<file path="src/rtl/cpu_mem_pkg.sv">
// Shared types and constants for the CPU data-memory port.
package cpu_mem_pkg;

  localparam int MEM_BYTES = 64;
  localparam int DATA_W    = 16;

  typedef enum logic [2:0] {
    IDLE,
    READ,
    WRITE,
    RMW_RD,
    RMW_WR,
    DONE
  } lsu_state_t;

  typedef enum logic [1:0] {
    FLT_NONE  = 2'b00,
    FLT_ALIGN = 2'b01,
    FLT_RANGE = 2'b10
  } lsu_fault_t;

endpackage

</file>
<file path="src/rtl/lsu_byte_lane.sv">
// Byte-lane helper for the LSU: picks a byte out of a big-endian word for loads
// and splices a new byte into a word for read-modify-write stores.
module lsu_byte_lane
  import cpu_mem_pkg::*;
(
  input  logic [DATA_W-1:0] word_i,
  input  logic              lane_i,
  input  logic              signed_i,
  input  logic [7:0]        wbyte_i,
  output logic [DATA_W-1:0] load_o,
  output logic [DATA_W-1:0] merge_o
);

  logic [7:0] selByte;

  // Even byte address is the high half of the word (big-endian).
  always_comb begin
    selByte = lane_i ? word_i[7:0] : word_i[15:8];
    load_o  = {{8{signed_i & selByte[7]}}, selByte};
    merge_o = lane_i ? {word_i[15:8], wbyte_i} : {wbyte_i, word_i[7:0]};
  end

endmodule

</file>
<file path="src/rtl/load_store_unit.sv">
// Load/store unit: initiator side of the data-memory port with byte access,
// read-modify-write byte stores and alignment/range fault checks.
module load_store_unit #(
  parameter int MEM_BYTES = cpu_mem_pkg::MEM_BYTES,
  parameter int DATA_W    = cpu_mem_pkg::DATA_W
) (
  input  logic              clock,
  input  logic              reset_n,
  input  logic              req_valid,
  output logic              req_ready,
  input  logic              req_write,
  input  logic              req_byte,
  input  logic              req_signed,
  input  logic [15:0]       req_addr,
  input  logic [DATA_W-1:0] req_wdata,
  output logic              resp_valid,
  output logic [DATA_W-1:0] resp_rdata,
  output logic [1:0]        resp_fault,
  output logic [31:0]       mem_addr,
  output logic [DATA_W-1:0] mem_wdata,
  output logic              mem_read,
  output logic              mem_write,
  input  logic [DATA_W-1:0] mem_rdata
);
  import cpu_mem_pkg::*;

  lsu_state_t        state_q, state_d;
  lsu_fault_t        fault_q, reqFault;
  logic              byte_q, signed_q;
  logic [15:0]       addr_q;
  logic [DATA_W-1:0] wdata_q, word_q, rdata_q;
  logic [DATA_W-1:0] laneWord, laneLoad, laneMerge;
  logic [16:0]       lastByte;
  logic [31:0]       alignedAddr;
  logic              accept;

  assign accept      = req_valid && (state_q == IDLE);
  assign alignedAddr = {16'd0, addr_q[15:1], 1'b0};
  assign laneWord    = (state_q == READ) ? mem_rdata : word_q;
  assign resp_rdata  = rdata_q;
  assign resp_fault  = fault_q;

  // Range is checked on the last byte touched and takes priority over alignment.
  always_comb begin
    lastByte = {1'b0, req_addr} + (req_byte ? 17'd0 : 17'd1);
    reqFault = FLT_NONE;
    if (lastByte >= 17'(MEM_BYTES)) begin
      reqFault = FLT_RANGE;
    end else if (!req_byte && req_addr[0]) begin
      reqFault = FLT_ALIGN;
    end
  end

  lsu_byte_lane u_lane (
    .word_i  (laneWord),
    .lane_i  (addr_q[0]),
    .signed_i(signed_q),
    .wbyte_i (wdata_q[7:0]),
    .load_o  (laneLoad),
    .merge_o (laneMerge)
  );

  always_ff @(posedge clock or negedge reset_n) begin
    if (!reset_n) begin
      state_q <= IDLE;
    end else begin
      state_q <= state_d;
    end
  end

  always_comb begin
    state_d = state_q;
    case (state_q)
      IDLE: begin
        if (accept) begin
          if (reqFault != FLT_NONE) begin
            state_d = DONE;
          end else if (!req_write) begin
            state_d = READ;
          end else if (req_byte) begin
            state_d = RMW_RD;
          end else begin
            state_d = WRITE;
          end
        end
      end
      READ, WRITE, RMW_WR: state_d = DONE;
      RMW_RD:              state_d = RMW_WR;
      DONE:                state_d = IDLE;
      default:             state_d = IDLE;
    endcase
  end

  always_comb begin
    req_ready  = 1'b0;
    resp_valid = 1'b0;
    mem_read   = 1'b0;
    mem_write  = 1'b0;
    mem_addr   = '0;
    mem_wdata  = '0;
    case (state_q)
      IDLE: req_ready = 1'b1;
      READ, RMW_RD: begin
        mem_read = 1'b1;
        mem_addr = alignedAddr;
      end
      WRITE: begin
        mem_write = 1'b1;
        mem_addr  = alignedAddr;
        mem_wdata = wdata_q;
      end
      RMW_WR: begin
        mem_write = 1'b1;
        mem_addr  = alignedAddr;
        mem_wdata = laneMerge;
      end
      DONE:    resp_valid = 1'b1;
      default: ;
    endcase
  end

  // Response fields only change on entry to DONE, so they hold between responses.
  always_ff @(posedge clock or negedge reset_n) begin
    if (!reset_n) begin
      byte_q   <= 1'b0;
      signed_q <= 1'b0;
      addr_q   <= '0;
      wdata_q  <= '0;
      word_q   <= '0;
      rdata_q  <= '0;
      fault_q  <= FLT_NONE;
    end else begin
      if (accept) begin
        byte_q   <= req_byte;
        signed_q <= req_signed;
        addr_q   <= req_addr;
        wdata_q  <= req_wdata;
        if (reqFault != FLT_NONE) begin
          rdata_q <= '0;
          fault_q <= reqFault;
        end
      end
      case (state_q)
        READ: begin
          rdata_q <= byte_q ? laneLoad : mem_rdata;
          fault_q <= FLT_NONE;
        end
        RMW_RD: word_q <= mem_rdata;
        WRITE, RMW_WR: begin
          rdata_q <= '0;
          fault_q <= FLT_NONE;
        end
        default: ;
      endcase
    end
  end

endmodule

</file>
<file path="config.mk">
export PLATFORM = asap7
export DESIGN_NAME = load_store_unit
export DESIGN_NICKNAME = d
export VERILOG_FILES = /design/src/rtl/cpu_mem_pkg.sv /design/src/rtl/lsu_byte_lane.sv /design/src/rtl/load_store_unit.sv
export SDC_FILE = /design/constraint.sdc
export NUM_CORES = 1
export LEC_CHECK = 0
export CELL_PAD_IN_SITES_DETAIL_PLACEMENT = 2
export CELL_PAD_IN_SITES_GLOBAL_PLACEMENT = 2
export CORE_AREA = 1 1 12.7 12.9
export CORNER = BC
export DETAILED_ROUTE_END_ITERATION = 12
export DIE_AREA = 0 0 13.7 13.9
export DONT_BUFFER_PORTS = 1
export PLACE_DENSITY_LB_ADDON = 0.1
export SLEW_MARGIN = 20
export SYNTH_ARGS = -nofsm -noshare
export SYNTH_HDL_FRONTEND = slang
export SYNTH_SLANG_ARGS = --single-unit
</file>
<file path="constraint.sdc">
# times in ps, capacitances in fF
create_clock -name clock -period 320 [get_ports clock]
set_input_delay 32 -clock clock [delete_from_list [all_inputs] [get_ports clock]]
set_output_delay 32 -clock clock [all_outputs]
set_load 1 [all_outputs]
</file>
<file path="asap7_excerpts/config.mk">
# From asap7/config.mk (excerpt)
# A value set with ?= is a default, which the design's own settings replace.
export DONT_USE_CELLS          = *x1p*_ASAP7* *xp*_ASAP7*
export DONT_USE_CELLS          += SDF* ICG*
export PLACE_DENSITY ?= 0.60
export MIN_ROUTING_LAYER       ?= M2
export MIN_CLK_ROUTING_LAYER   ?= M4
export MAX_ROUTING_LAYER       ?= M7
</file>
<file path="asap7_excerpts/tech.lef">
# From asap7/lef/asap7_tech_1x_201209.lef (excerpt)
LAYER M2
  TYPE ROUTING ;
  DIRECTION HORIZONTAL ;
  WIDTH 0.018 ;
  PITCH 0.045 0.036 ;
END M2
LAYER M3
  TYPE ROUTING ;
  DIRECTION VERTICAL ;
  PITCH 0.036 ;
  WIDTH 0.018 ;
END M3
LAYER M4
  TYPE ROUTING ;
  DIRECTION HORIZONTAL ;
  PITCH 0.048 ;
  WIDTH 0.024 ;
END M4
LAYER M5
  TYPE ROUTING ;
  DIRECTION VERTICAL ;
  PITCH 0.048 ;
  WIDTH 0.024 ;
END M5
LAYER M6
  TYPE ROUTING ;
  DIRECTION HORIZONTAL ;
  PITCH 0.064 ;
  WIDTH 0.032 ;
END M6
LAYER M7
  TYPE ROUTING ;
  DIRECTION VERTICAL ;
  PITCH 0.064 ;
  WIDTH 0.032 ;
  TYPE ROUTING ;
  DIRECTION VERTICAL ;
END M7
# From asap7/lef/asap7sc7p5t_28_R_1x_220121a.lef (excerpt)
SITE asap7sc7p5t
  CLASS CORE ;
  SIZE 0.054 BY 0.270 ;
END asap7sc7p5t
</file>
<file path="asap7_excerpts/setRC.tcl">
# From asap7/setRC.tcl (excerpt)
# Resistance in kohm and capacitance in fF, per um of wire. Final timing uses extracted values instead.
set_layer_rc -layer M2 -resistance 4.62311E-02 -capacitance 1.84542E-01
set_layer_rc -layer M3 -resistance 3.63251E-02 -capacitance 1.53955E-01
set_layer_rc -layer M4 -resistance 2.03083E-02 -capacitance 1.89434E-01
set_layer_rc -layer M5 -resistance 1.93005E-02 -capacitance 1.71593E-01
set_layer_rc -layer M6 -resistance 1.18619E-02 -capacitance 1.76146E-01
set_layer_rc -layer M7 -resistance 1.25311E-02 -capacitance 1.47030E-01
set_wire_rc -signal -resistance 3.23151E-02 -capacitance 1.73323E-01
set_wire_rc -clock -resistance 5.13971E-02 -capacitance 1.44549E-01
</file>
<file path="asap7_excerpts/cells.lib">
/* An excerpt, not the whole library; the values are those that the flow read. Cells: for some kinds
   of gate, the type with the most instances after synthesis of the first run. Some cells of the
   worst setup path after synthesis of the first run are included. Delay tables are given for some
   arcs of that path, cut to the rows and columns near its slews and loads. Units and nominal
   conditions, the same in each file, are given once. Other cells, attributes and tables are
   omitted. */
/* asap7/lib/NLDM/asap7sc7p5t_AO_RVT_FF_nldm_211120.lib.gz */
library (asap7sc7p5t_AO_RVT_FF_nldm_211120) {
  delay_model : table_lookup;
  capacitive_load_unit (1,ff);
  leakage_power_unit : "1pW";
  time_unit : "1ps";
  voltage_unit : "1V";
  nom_temperature : 0;
  nom_voltage : 0.77;
  operating_conditions (PVT_0P77V_0C) {
    process : 1;
    temperature : 0;
    voltage : 0.77;
  }
  lu_table_template (delay_template_7x7_x1) {
    variable_1 : input_net_transition;
    variable_2 : total_output_net_capacitance;
  }
  cell (AO21x1_ASAP7_75t_R) {
    area : 0.08748;
    leakage_power () {
      value : 82.0151;
    }
    pin (Y) {
      direction : output;
      function : "(A1 * A2) + (B)";
      max_capacitance : 46.08;
      timing () {
        related_pin : "A2";
        timing_sense : positive_unate;
        timing_type : combinational;
        cell_rise (delay_template_7x7_x1) {
          index_1 ("10, 20, 40");
          index_2 ("0.72, 1.44, 2.88");
          values ( \
            "13.773, 16.0403, 20.1113", \
            "15.9433, 18.2661, 22.3658", \
            "18.6427, 20.9522, 25.113" \
          );
        }
      }
    }
    pin (A1) {
      direction : input;
      capacitance : 0.620008;
    }
    pin (A2) {
      direction : input;
      capacitance : 0.634173;
    }
    pin (B) {
      direction : input;
      capacitance : 0.634463;
    }
  }
}
/* asap7/lib/NLDM/asap7sc7p5t_INVBUF_RVT_FF_nldm_220122.lib.gz */
library (asap7sc7p5t_INVBUF_RVT_FF_nldm_211120) {
  lu_table_template (delay_template_7x7_x1) {
    variable_1 : input_net_transition;
    variable_2 : total_output_net_capacitance;
  }
  cell (INVx2_ASAP7_75t_R) {
    area : 0.05832;
    pin (Y) {
      direction : output;
      function : "!A";
      max_capacitance : 92.16;
      timing () {
        related_pin : "A";
        timing_sense : negative_unate;
        timing_type : combinational;
        cell_fall (delay_template_7x7_x1) {
          index_1 ("20, 40");
          index_2 ("2.88, 5.76, 11.52");
          values ( \
            "9.84565, 14.151, 21.0103", \
            "12.6278, 18.3764, 26.9845" \
          );
        }
      }
    }
    pin (A) {
      direction : input;
      capacitance : 1.32045;
    }
  }
}
/* asap7/lib/NLDM/asap7sc7p5t_SIMPLE_RVT_FF_nldm_211120.lib.gz */
library (asap7sc7p5t_SIMPLE_RVT_FF_nldm_250407) {
  lu_table_template (delay_template_7x7) {
    variable_1 : input_net_transition;
    variable_2 : total_output_net_capacitance;
  }
  cell (AND3x4_ASAP7_75t_R) {
    area : 0.20412;
    pin (Y) {
      direction : output;
      function : "(A * B * C)";
      max_capacitance : 184.32;
      timing () {
        related_pin : "B";
        timing_sense : positive_unate;
        timing_type : combinational;
        cell_rise (delay_template_7x7) {
          index_1 ("10, 20, 40");
          index_2 ("2.88, 5.76, 11.52");
          values ( \
            "21.4105, 24.361, 29.2578", \
            "23.5079, 26.4497, 31.3484", \
            "26.7587, 29.7602, 34.7476" \
          );
        }
      }
    }
    pin (A) {
      direction : input;
      capacitance : 1.08526;
    }
    pin (B) {
      direction : input;
      capacitance : 1.04071;
    }
    pin (C) {
      direction : input;
      capacitance : 1.07619;
    }
  }
  cell (AND4x2_ASAP7_75t_R) {
    area : 0.11664;
    pin (Y) {
      direction : output;
      function : "(A * B * C * D)";
      max_capacitance : 92.16;
      timing () {
        related_pin : "D";
        timing_sense : positive_unate;
        timing_type : combinational;
        cell_rise (delay_template_7x7) {
          index_1 ("5, 10");
          index_2 ("2.88, 5.76, 11.52");
          values ( \
            "29.5639, 34.8911, 43.8691", \
            "30.1883, 35.5136, 44.4924" \
          );
        }
      }
    }
    pin (A) {
      direction : input;
      capacitance : 0.656848;
    }
    pin (B) {
      direction : input;
      capacitance : 0.613642;
    }
    pin (C) {
      direction : input;
      capacitance : 0.611367;
    }
    pin (D) {
      direction : input;
      capacitance : 0.629098;
    }
  }
  cell (NOR2x1_ASAP7_75t_R) {
    area : 0.08748;
    cell_leakage_power : 45.8729;
    leakage_power () {
      value : 45.8729;
    }
    pin (Y) {
      direction : output;
      function : "(!A * !B)";
      max_capacitance : 46.08;
    }
    pin (A) {
      direction : input;
      capacitance : 1.08944;
    }
    pin (B) {
      direction : input;
      capacitance : 1.10419;
    }
  }
  cell (OR4x1_ASAP7_75t_R) {
    area : 0.10206;
    pin (Y) {
      direction : output;
      function : "(A) + (B) + (C) + (D)";
      max_capacitance : 46.08;
      timing () {
        related_pin : "A";
        timing_sense : positive_unate;
        timing_type : combinational;
        cell_fall (delay_template_7x7) {
          index_1 ("10, 20");
          index_2 ("0.72, 1.44, 2.88");
          values ( \
            "22.7491, 25.6279, 30.3266", \
            "25.4538, 28.3186, 33.0125" \
          );
        }
      }
    }
    pin (A) {
      direction : input;
      capacitance : 0.65693;
    }
    pin (B) {
      direction : input;
      capacitance : 0.613645;
    }
    pin (C) {
      direction : input;
      capacitance : 0.612334;
    }
    pin (D) {
      direction : input;
      capacitance : 0.630443;
    }
  }
  cell (XOR2x2_ASAP7_75t_R) {
    area : 0.16038;
    pin (Y) {
      direction : output;
      function : "(A * !B) + (!A * B)";
      max_capacitance : 92.16;
      timing () {
        related_pin : "B";
        timing_sense : non_unate;
        timing_type : combinational;
        cell_rise (delay_template_7x7) {
          index_1 ("10, 20, 40");
          index_2 ("1.44, 2.88");
          values ( \
            "25.3921, 28.0178", \
            "28.3523, 30.9757", \
            "32.7811, 35.3928" \
          );
        }
      }
    }
    pin (A) {
      direction : input;
      capacitance : 0.995826;
    }
    pin (B) {
      direction : input;
      capacitance : 1.08174;
    }
  }
}
/* asap7/lib/NLDM/asap7sc7p5t_SEQ_RVT_FF_nldm_220123.lib */
library (asap7sc7p5t_SEQ_RVT_FF_nldm_220123) {
  cell (DFFASRHQNx1_ASAP7_75t_R) {
    area : 0.37908;
    leakage_power () {
      value : 190.671;
    }
    pin (QN) {
      direction : output;
      function : "IQN";
      max_capacitance : 46.08;
    }
    pin (CLK) {
      direction : input;
      capacitance : 0.503152;
    }
    pin (D) {
      direction : input;
      capacitance : 0.623429;
    }
    pin (RESETN) {
      direction : input;
      capacitance : 0.802909;
    }
    pin (SETN) {
      direction : input;
      capacitance : 1.16446;
    }
    ff (IQN,IQNN) {
      clear : "!SETN";
      clocked_on : "CLK";
      next_state : "!D";
      preset : "!RESETN";
    }
  }
}
</file>
# Yosys cells after proc, flatten, opt, wreduce, memory -nomap -nowiden
# Index checks and enable logic that the tools add are counted.
[word_totals]
reg_bits = 71
latchBits = 0
ramBits = 0
mem_bits_ro = 0
inputBits = 54
word_cells = 56
mem_count = 0
[classes]
add_sub_neg = 1
n_mul = 0
n_div = 0
order_cmp = 1
eq_ne = 6
shift = 0
n_mux = 24
n_bitwise = 1
n_reduce_logical = 15
[ops]
columns = ["cell", "count"]
rows = [
  ["2-to-1 mux 16 bit", 6],
  ["one-hot mux 16 bit (2 select lines)", 2],
  ["adder 16 x 1 -> 17 bit", 1],
  [">= comparator 17 x 7 -> 1 bit, second input constant", 1],
  ["2-to-1 mux 2 bit", 5],
  ["one-hot mux 3 bit (3 select lines)", 1],
  ["2-to-1 mux 8 bit", 1],
  ["2-to-1 mux 1 bit", 7],
  ["equality test 3 x 2 -> 1 bit, second input constant", 2],
  ["equality test 3 bit, second input constant", 2],
  ["2-to-1 mux 3 bit", 2],
  ["nonzero test 2 bit", 3],
  ["nonzero test 3 bit", 2],
  ["AND reduction 2 bit", 2],
  ["OR reduction 2 bit", 2],
  ["OR reduction 4 bit", 1],
  ["equality test 3 x 1 -> 1 bit, second input constant", 1],
  ["zero test 3 bit", 1],
  ["OR reduction 3 bit", 1],
  ["logical AND 1 bit", 2],
  ["!= test 2 bit, second input constant", 1],
  ["AND 1 bit", 1],
  ["zero test 1 bit", 1],
]

# Longest topological paths before layout
# Gate-level depths: netlist of the first run.
[depth]
word_depth = 8
mapped_depth = 8
mapped_depth_nobuf = 7

# Hierarchy
# Synthesis of the first run repeated with hierarchy kept, for this count alone.
[unflattened]
cells_unflattened = 515
area_unflattened_um2 = 65.683
[modules_own_cells]
columns = ["mod", "instances", "cells_each", "area_per_inst_um2"]
rows = [
  ["load_store_unit", 1, 454, 60.215],
  ["lsu_byte_lane", 1, 61, 5.468],
]

# Worst setup path after synthesis of the first run
# OpenSTA, ideal clock, no wires.
[synth_path]
kind = "input port to flip-flop"
start = "in req_addr[4]"
end = "reg rdata_q[0], in the netlist resp_rdata[0]"
setup_ps = 14.7
arrival_ps = 198.5
required_ps = 305.3
setup_slack_ps = 106.8
stages = 7
path_cell_list = "AND4x2 INVx2 OR4x1 XOR2x2 AND4x2 AND3x4 AO21x1"
[synth_between]
elab_chain_cells = 6
[synth_rtl]
columns = ["element", "line_no", "text"]
rows = [
  ["start, declared", "load_store_unit.sv:14", "input logic [15:0] req_addr,"],
  ["adder 16 x 1 -> 17 bit", "load_store_unit.sv:45", "lastByte = {1'b0, req_addr} + (req_byte ? 17'd0 : 17'd1);"],
  [">= comparator 17 x 7 -> 1 bit", "load_store_unit.sv:47", "if (lastByte >= 17'(MEM_BYTES)) begin"],
  ["2-to-1 mux 2 bit", "load_store_unit.sv:47", ""],
  ["nonzero test 2 bit", "load_store_unit.sv:138", "if (reqFault != FLT_NONE) begin"],
  ["nonzero test 3 bit (no source line)", "-", ""],
  ["AND reduction 2 bit (no source line)", "-", ""],
  ["end signal, assigned", "load_store_unit.sv:145", "rdata_q <= byte_q ? laneLoad : mem_rdata;"],
  ["end, declared", "load_store_unit.sv:31", "logic [DATA_W-1:0] wdata_q, word_q, rdata_q;"],
]
# No other way between the ends.
# A chain may end at the register's enable or synchronous reset.

# Worst setup path after layout of the first run
[layout_path]
start = "reg state_q[2]"
end = "out mem_addr[2]"
[layout_between]
elab_chain_cells = 3
elab_cells_between_ends = 6
[layout_rtl]
columns = ["element", "line_no", "text"]
rows = [
  ["start, declared", "load_store_unit.sv:27", "lsu_state_t state_q, state_d;"],
  ["start signal, assigned", "load_store_unit.sv:67", "state_q <= state_d;"],
  ["equality test 3 x 1 -> 1 bit, or another cell as far along", "load_store_unit.sv:101", "case (state_q)"],
  ["OR reduction 4 bit (no source line) (*)", "-", ""],
  ["2-to-1 mux 16 bit (*)", "load_store_unit.sv:101", ""],
  ["end, declared", "load_store_unit.sv:19", "output logic [31:0] mem_addr,"],
]
# Every way passes the cells marked *; elsewhere a longest branch is shown, timed or not.

# Use of the excerpt's cells after synthesis of the first run
[synth_cell_usage]
columns = ["cell_type", "count", "total_area_um2"]
rows = [
  ["DFFASRHQNx1", 71, 26.915],
  ["AO21x1", 69, 6.036],
  ["NOR2x1", 65, 5.686],
  ["OR4x1", 12, 1.225],
  ["XOR2x2", 3, 0.481],
  ["AND4x2", 3, 0.350],
  ["INVx2", 2, 0.117],
  ["AND3x4", 1, 0.204],
  ["other types (26)", 186, 17.277],
  ["all cells", 412, 58.291],
]

# Worst setup path after synthesis of the first run, arc by arc
# OpenSTA, ideal clock, no wires.
[synth_launch]
kind = "input port to flip-flop"
port_arrival_ps = 32.0
[synth_arcs]
columns = ["cell_type", "pins", "edge_in_out", "in_slew_ps", "load_cap_fF", "arc_delay_ps", "out_arrival_ps"]
rows = [
  ["AND4x2", "D->Y", "rise->rise", 0.0, 4.29, 31.6, 63.6],
  ["INVx2", "A->Y", "rise->fall", 20.8, 3.88, 11.5, 75.0],
  ["OR4x1", "A->Y", "fall->fall", 14.2, 1.08, 25.3, 100.3],
  ["XOR2x2", "B->Y", "fall->rise", 11.9, 0.63, 24.5, 124.8],
  ["AND4x2", "D->Y", "rise->rise", 6.7, 4.46, 32.7, 157.5],
  ["AND3x4", "B->Y", "rise->rise", 21.3, 5.54, 26.4, 183.9],
  ["AO21x1", "A2->Y", "rise->rise", 15.0, 0.62, 14.6, 198.5],
]
[synth_capture]
arrival_ps = 198.5
required_ps = 305.3
setup_slack_ps = 106.8

==> flow_metrics.tcl, run 1 <==
set metrics [dict create \
    port_buffers 0 \
    ff2ff_setup_slack_ps 61 \
    cp.arrival_ps 261 \
    place.gp.congestion 0.560 \
    rows 43 \
    die_area_um2 190 \
    r2r-start "state_q[2]$_DFFE_PN0P_" \
    report.final.slew_viol_count 0 \
    finalCritPeriodShare_pct 91.6 \
    yosysUniqueCellTypes 34 \
    hold_start "mem_rdata[13]" \
    synth_flop_cell "DFFASRHQNx1" \
    die_y_um 13.9 \
    boundaryPins 124 \
    final_cell_mix "BUFx2, DFFASRHQNx1, TIEHIx1" \
    detail_route.wl_per_cell_um 2.51 \
    grt_start_max_net_pins 72 \
    drive_gt1_share_pct 27.0 \
    powerDensity_mw_per_mm2 21900 \
    worst_setup_path_start_kind "flop" \
    hold_violations 0 \
    wl_mm 1.66 \
    drcViolationCount 0 \
    rsz0062_at_grt "false" \
    cts-root-buf "BUFx4" \
    synth_top_area_cell "DFFASRHQNx1" \
    cts_tree "built" \
    grt_usage_pct 10.5 \
    grt_pass1_vias 4498 \
    syn2layout_area_growth_pct 22.6 \
    hp-class "in -> reg" \
    grt_pass1_wl_mm 2.49 \
    ys_warn_count 1 \
    cts_sinks 71 \
    syn_avg_cell_area_um2 0.141 \
    leakage_nw 32.2 \
    layout_commonest_cell "BUFx2" \
    setup_viol 0 \
    antenna_left 0 \
    cts_resized 0 \
    r2r_cells 6 \
    whs_path_depth 3 \
    htreeDepth 3 \
    path_clk_slew_ps 15 \
    slowest_delay_ps 79 \
    path_common_cell "NOR2x1" \
    run_status "complete, no violations" \
    cp-end-kind "output port" \
    period_minus_slack_ps 293 \
    worstPathMaxFanout 17 \
    hpwlAfterDp_mm 1.11 \
    yosysSeqAreaShare_pct 46.2 \
    syn_area_um2 58.3 \
    crit_path_end "mem_addr[2]" \
    n_antenna_cell 0 \
    drv_cap 0 \
    tightest_slew_ps 126 \
    critPathRequiredTime_ps 288 \
    fin_nets 627 \
    drtIter0Drc 94 \
    final_core_util_pct 52.8 \
    ir_worst_vdd_mv 6.52 \
    ys_ff_latch 71 \
    async_flop_share_pct 100 \
    cts_buffers 9 \
    die_w_um 13.7 \
    syn_inst 412 \
    ys_top_cells_by_area "DFFASRHQNx1, AO21x1, NOR2x1" \
    skew_ps 2.24 \
    path_class "reg -> out" \
    clockBufferDepth 2 \
    initial_core_util_pct 43.0 \
    viasPerCell 6.96 \
    crit_start "state_q[2]$_DFFE_PN0P_" \
    r2r_end "addr_q[7]$_DFFE_PN0P_" \
    synth_top_area_share_pct 46.2 \
    fmax_mhz 3410 \
    core_um2 135 \
    slew_headroom_pct 60.6 \
    vias 4602 \
    grt_overflow_total 0 \
    final.setup.tns_ps 0 \
    crit_path_cell_trace "XOR2x2, AND2x4, NOR2x1, NOR2x1" \
    crit_slowest_cell "DFFASRHQNx1" \
    clk_latency_ps 46 \
    dr.pass1.iters 4 \
]
[registers in the layout (all words and copies together) (netlist names)]
signal,cells
addr_q,16
byte_q,1
resp_fault,2
resp_rdata,16
signed_q,1
state_q,3
wdata_q,16
word_q,16
[worst min-delay path by stage]
stage	end	slack, ps
after floorplan	addr_q[0]$_DFFE_PN0P_	15
after global placement	resp_rdata[9]$_DFFE_PN0P_	18
after detailed placement	resp_rdata[15]$_DFFE_PN0P_	18
after CTS	resp_rdata[7]$_DFFE_PN0P_	0.04
after global routing	resp_rdata[7]$_DFFE_PN0P_	0.4
final	resp_rdata[13]$_DFFE_PN0P_	3
[metal layers]
metal	wire length (µm)	share of wire, %	GRT usage (%)
M2	573	35	21.2
M3	823	50	21.8
M4	167	10	4.21
M5	92	5.6	4.32
M6	0	0	0
M7	0	0	0
[power by group]
part | internal [mW] | switching, mW | leakage [nW]
combinational | 0.343 | 0.395 | 23.2
clock | 0.127 | 0.112 | 1.34
sequential | 0.470 | 0.115 | 7.73
[metrics by stage]
step	setup slack (ps)	hold slack [ps]	total power, mW	instances	area (µm²)
after detailed placement	77.4	17.9	1.20	545	61.8
after global routing	14.7	0.440	1.62	661	71.5
after global placement	82.9	17.8	1.19	545	61.8
after floorplan	107	15.1	1.14	498	62.1
after CTS	25.1	0.0401	1.55	651	70.2
final	26.8	2.89	1.56	661	71.5
[kinds of logic (layout without fill, tap and decap cells)]
group           after synthesis  in the layout  share of synthesized area [%]
compound gates              121            121                           23.5
buf+inv                      83            160                           8.45
flops                        71             71                           46.2
simple gates                132            132                           20.9
xor+xnor                      3              3                          0.825
other cells                   2             88                          0.150
[cell usage after synthesis, drive strengths merged (3+ instances only)]
cell type  instances
DFFASRHQN         71
AO21              69
NOR2              65
BUF               43
INV               40
AND3              20
OR4               12
AOI21             10
NAND2             10
OAI21              9
AND2               8
AOI221             8
OA222              8
AO32               7
OR3                7
AND4               6
AOI22              3
XOR2               3
[repair_timing]
action                    4_1_cts  5_1_grt
hold endpoints to repair      131       14
hold buffers                   93        8
setup buffers                   0        0
[final cells by class]
class,instances,area (µm²)
clock buffers,13,1.63
fillers,955,64.0
inverters,40,1.78
multi-input cells,256,26.4
flip-flops and latches,71,26.9
well taps,86,2.51
tie cells,88,3.85
repair buffers,107,8.41
[critical path: cells and delay by family, from the launching register on]
family	cells	cell delay [ps]
xor+xnor	1	40
flops	1	79
simple gates	3	90
(Power assumes the default switching activity.)
==> inputs of run 2 (changes only) <==
--- a/config.mk
+++ b/config.mk
@@ -12,6 +12,7 @@
 export DETAILED_ROUTE_END_ITERATION = 12
 export DIE_AREA = 0 0 13.7 13.9
 export DONT_BUFFER_PORTS = 1
+export MAX_ROUTING_LAYER = M5
 export PLACE_DENSITY_LB_ADDON = 0.1
 export SLEW_MARGIN = 20
 export SYNTH_ARGS = -nofsm -noshare
==> flow_metrics.tcl, run 2 (same netlist as run 1, synthesis figures left out) <==
set metrics [dict create \
    cp-end-kind "output port" \
    worst-path-buf-inv 0 \
    period_minus_slack_ps 292 \
    die_w_um 13.7 \
    wl_m2_um 575 \
    final_cell_mix "BUFx2, DFFASRHQNx1, TIEHIx1" \
    drtIter0Drc 107 \
    die_area_um2 190 \
    crit_path_cell_trace "XOR2x2, AND2x4, NOR2x1, NOR2x1" \
    leakage_nw 32.6 \
    die_y_um 13.9 \
    report.final.slew_viol_count 0 \
    slowest_delay_ps 80 \
    htreeDepth 3 \
    dr.pass1.iters 4 \
    grt_pass1_wl_mm 2.47 \
    ff2ff_setup_slack_ps 58 \
    cp.arrival_ps 260 \
    powerDensity_mw_per_mm2 21900 \
    finalCritPeriodShare_pct 91.3 \
    hp-class "in -> reg" \
    cts-root-buf "BUFx4" \
    wl_mm 1.63 \
    syn2layout_area_growth_pct 23.2 \
    rsz0062_at_grt "false" \
    place.gp.congestion 0.589 \
    rows 43 \
    skew_ps 2.36 \
    drive_gt1_share_pct 27.6 \
    setup_ws_ps 27.8 \
    wl_m4_um 164 \
    worstPathMaxFanout 17 \
    m3_length_um 800 \
    ir_worst_vdd_mv 6.86 \
    critPathRequiredTime_ps 288 \
    crit_family "simple AND/OR/NAND/NOR gates" \
    dp_slack_ps 76.7 \
    viasPerCell 6.85 \
    grt_pass1_vias 4565 \
    cts_sinks 71 \
    cts_tree "built" \
    grt_start_max_net_pins 72 \
    cts_hold_buf 96 \
    path_common_cell "NOR2x1" \
    hpwlAfterDp_mm 1.09 \
    grt_overflow_total 0 \
    drcViolationCount 0 \
    hold_violations 0 \
    fin_nets 629 \
    worst_setup_path_start_kind "flop" \
    final.setup.tns_ps 0 \
    fmax_mhz 3420 \
    cts_setup_buffers 0 \
    grt_usage_pct 13.5 \
    path_clk_slew_ps 18 \
    path_class "reg -> out" \
    n_antenna_cell 0 \
    slew_headroom_pct 61.8 \
    initial_core_util_pct 43.0 \
    run_status "complete, no violations" \
    cts_buffers 9 \
    port_buffers 0 \
    detail_route.wl_per_cell_um 2.45 \
    drv_cap 0 \
    boundaryPins 124 \
    layout_commonest_cell "BUFx2" \
    core_um2 135 \
    setup_viol 0 \
    cts_resized 0 \
    crit_slowest_cell "DFFASRHQNx1" \
    vias 4564 \
    clockBufferDepth 2 \
    clk_latency_ps 47 \
    tightest_slew_ps 122 \
    antenna_left 0 \
]
[run 2: cell types whose count changed in the layout (fill, tap and decap cells not counted)]
cell,before,now
INVx4,0,1
INVx3,0,3
BUFx2,102,103
[run 2: metal layers]
| metal | GRT usage, % | up-vias | share of wire, % |
|---|---|---|---|
| M7 | - | - | 0 |
| M6 | - | 0 | 0 |
| M5 | 3.56 | 0 | 5.5 |
| M4 | 4.33 | 85 | 10 |
| M3 | 21.4 | 303 | 49 |
| M2 | 21.3 | 2533 | 35 |
| M1 | - | 1643 | - |
[run 2: worst register-to-register path: cells and delay by family (launching register included)]
family,cells,stage delay (ps)
compound gates,1,14
buf+inv,2,45
flops,1,79
simple gates,3,111
[run 2: per-stage QoR]
step           util (%)  cells  hold slack (ps)  instance area [µm²]  power, mW
2_1_floorplan         -    498             15.1                 62.1       1.14
3_3_place_gp       45.7    545             18.2                 61.8       1.19
3_5_place_dp       45.7    545             17.9                 61.8       1.20
4_1_cts            52.2    657           0.0629                 70.7       1.57
5_1_grt            53.0    666            0.109                 71.8       1.64
6_report           53.0    666             1.93                 71.8       1.57
[run 2: worst paths after layout]
kind                                                start                        end  cells past startpoint
worst max-delay path               state_q[2]$_DFFE_PN0P_               mem_addr[11]                      4
min in group asynchronous                         reset_n      addr_q[0]$_DFFE_PN0P_                      3
worst max register to register     state_q[2]$_DFFE_PN0P_    wdata_q[14]$_DFFE_PN0P_                      6
worst min register to register  resp_fault[1]$_DFFE_PN0P_  resp_fault[1]$_DFFE_PN0P_                      2
worst min-delay path                        mem_rdata[10]     word_q[10]$_DFFE_PN0P_                      2
max in group asynchronous                         reset_n     addr_q[10]$_DFFE_PN0P_                      4
[run 2: cell type report]
type	instances	area, µm²
tie	88	3.85
timing repair buffer	109	8.56
fill	974	63.6
tap	86	2.51
clock inverter	4	0.306
inverter	40	1.78
sequential	71	26.9
clock buffer	12	1.56
multi-input combinational	256	26.4
[run 2: where the power goes]
part	switching, mW	leakage, nW	total [mW]	internal (mW)
sequential	0.115	7.73	0.585	0.470
clock	0.127	1.51	0.257	0.130
combinational	0.390	23.3	0.733	0.343
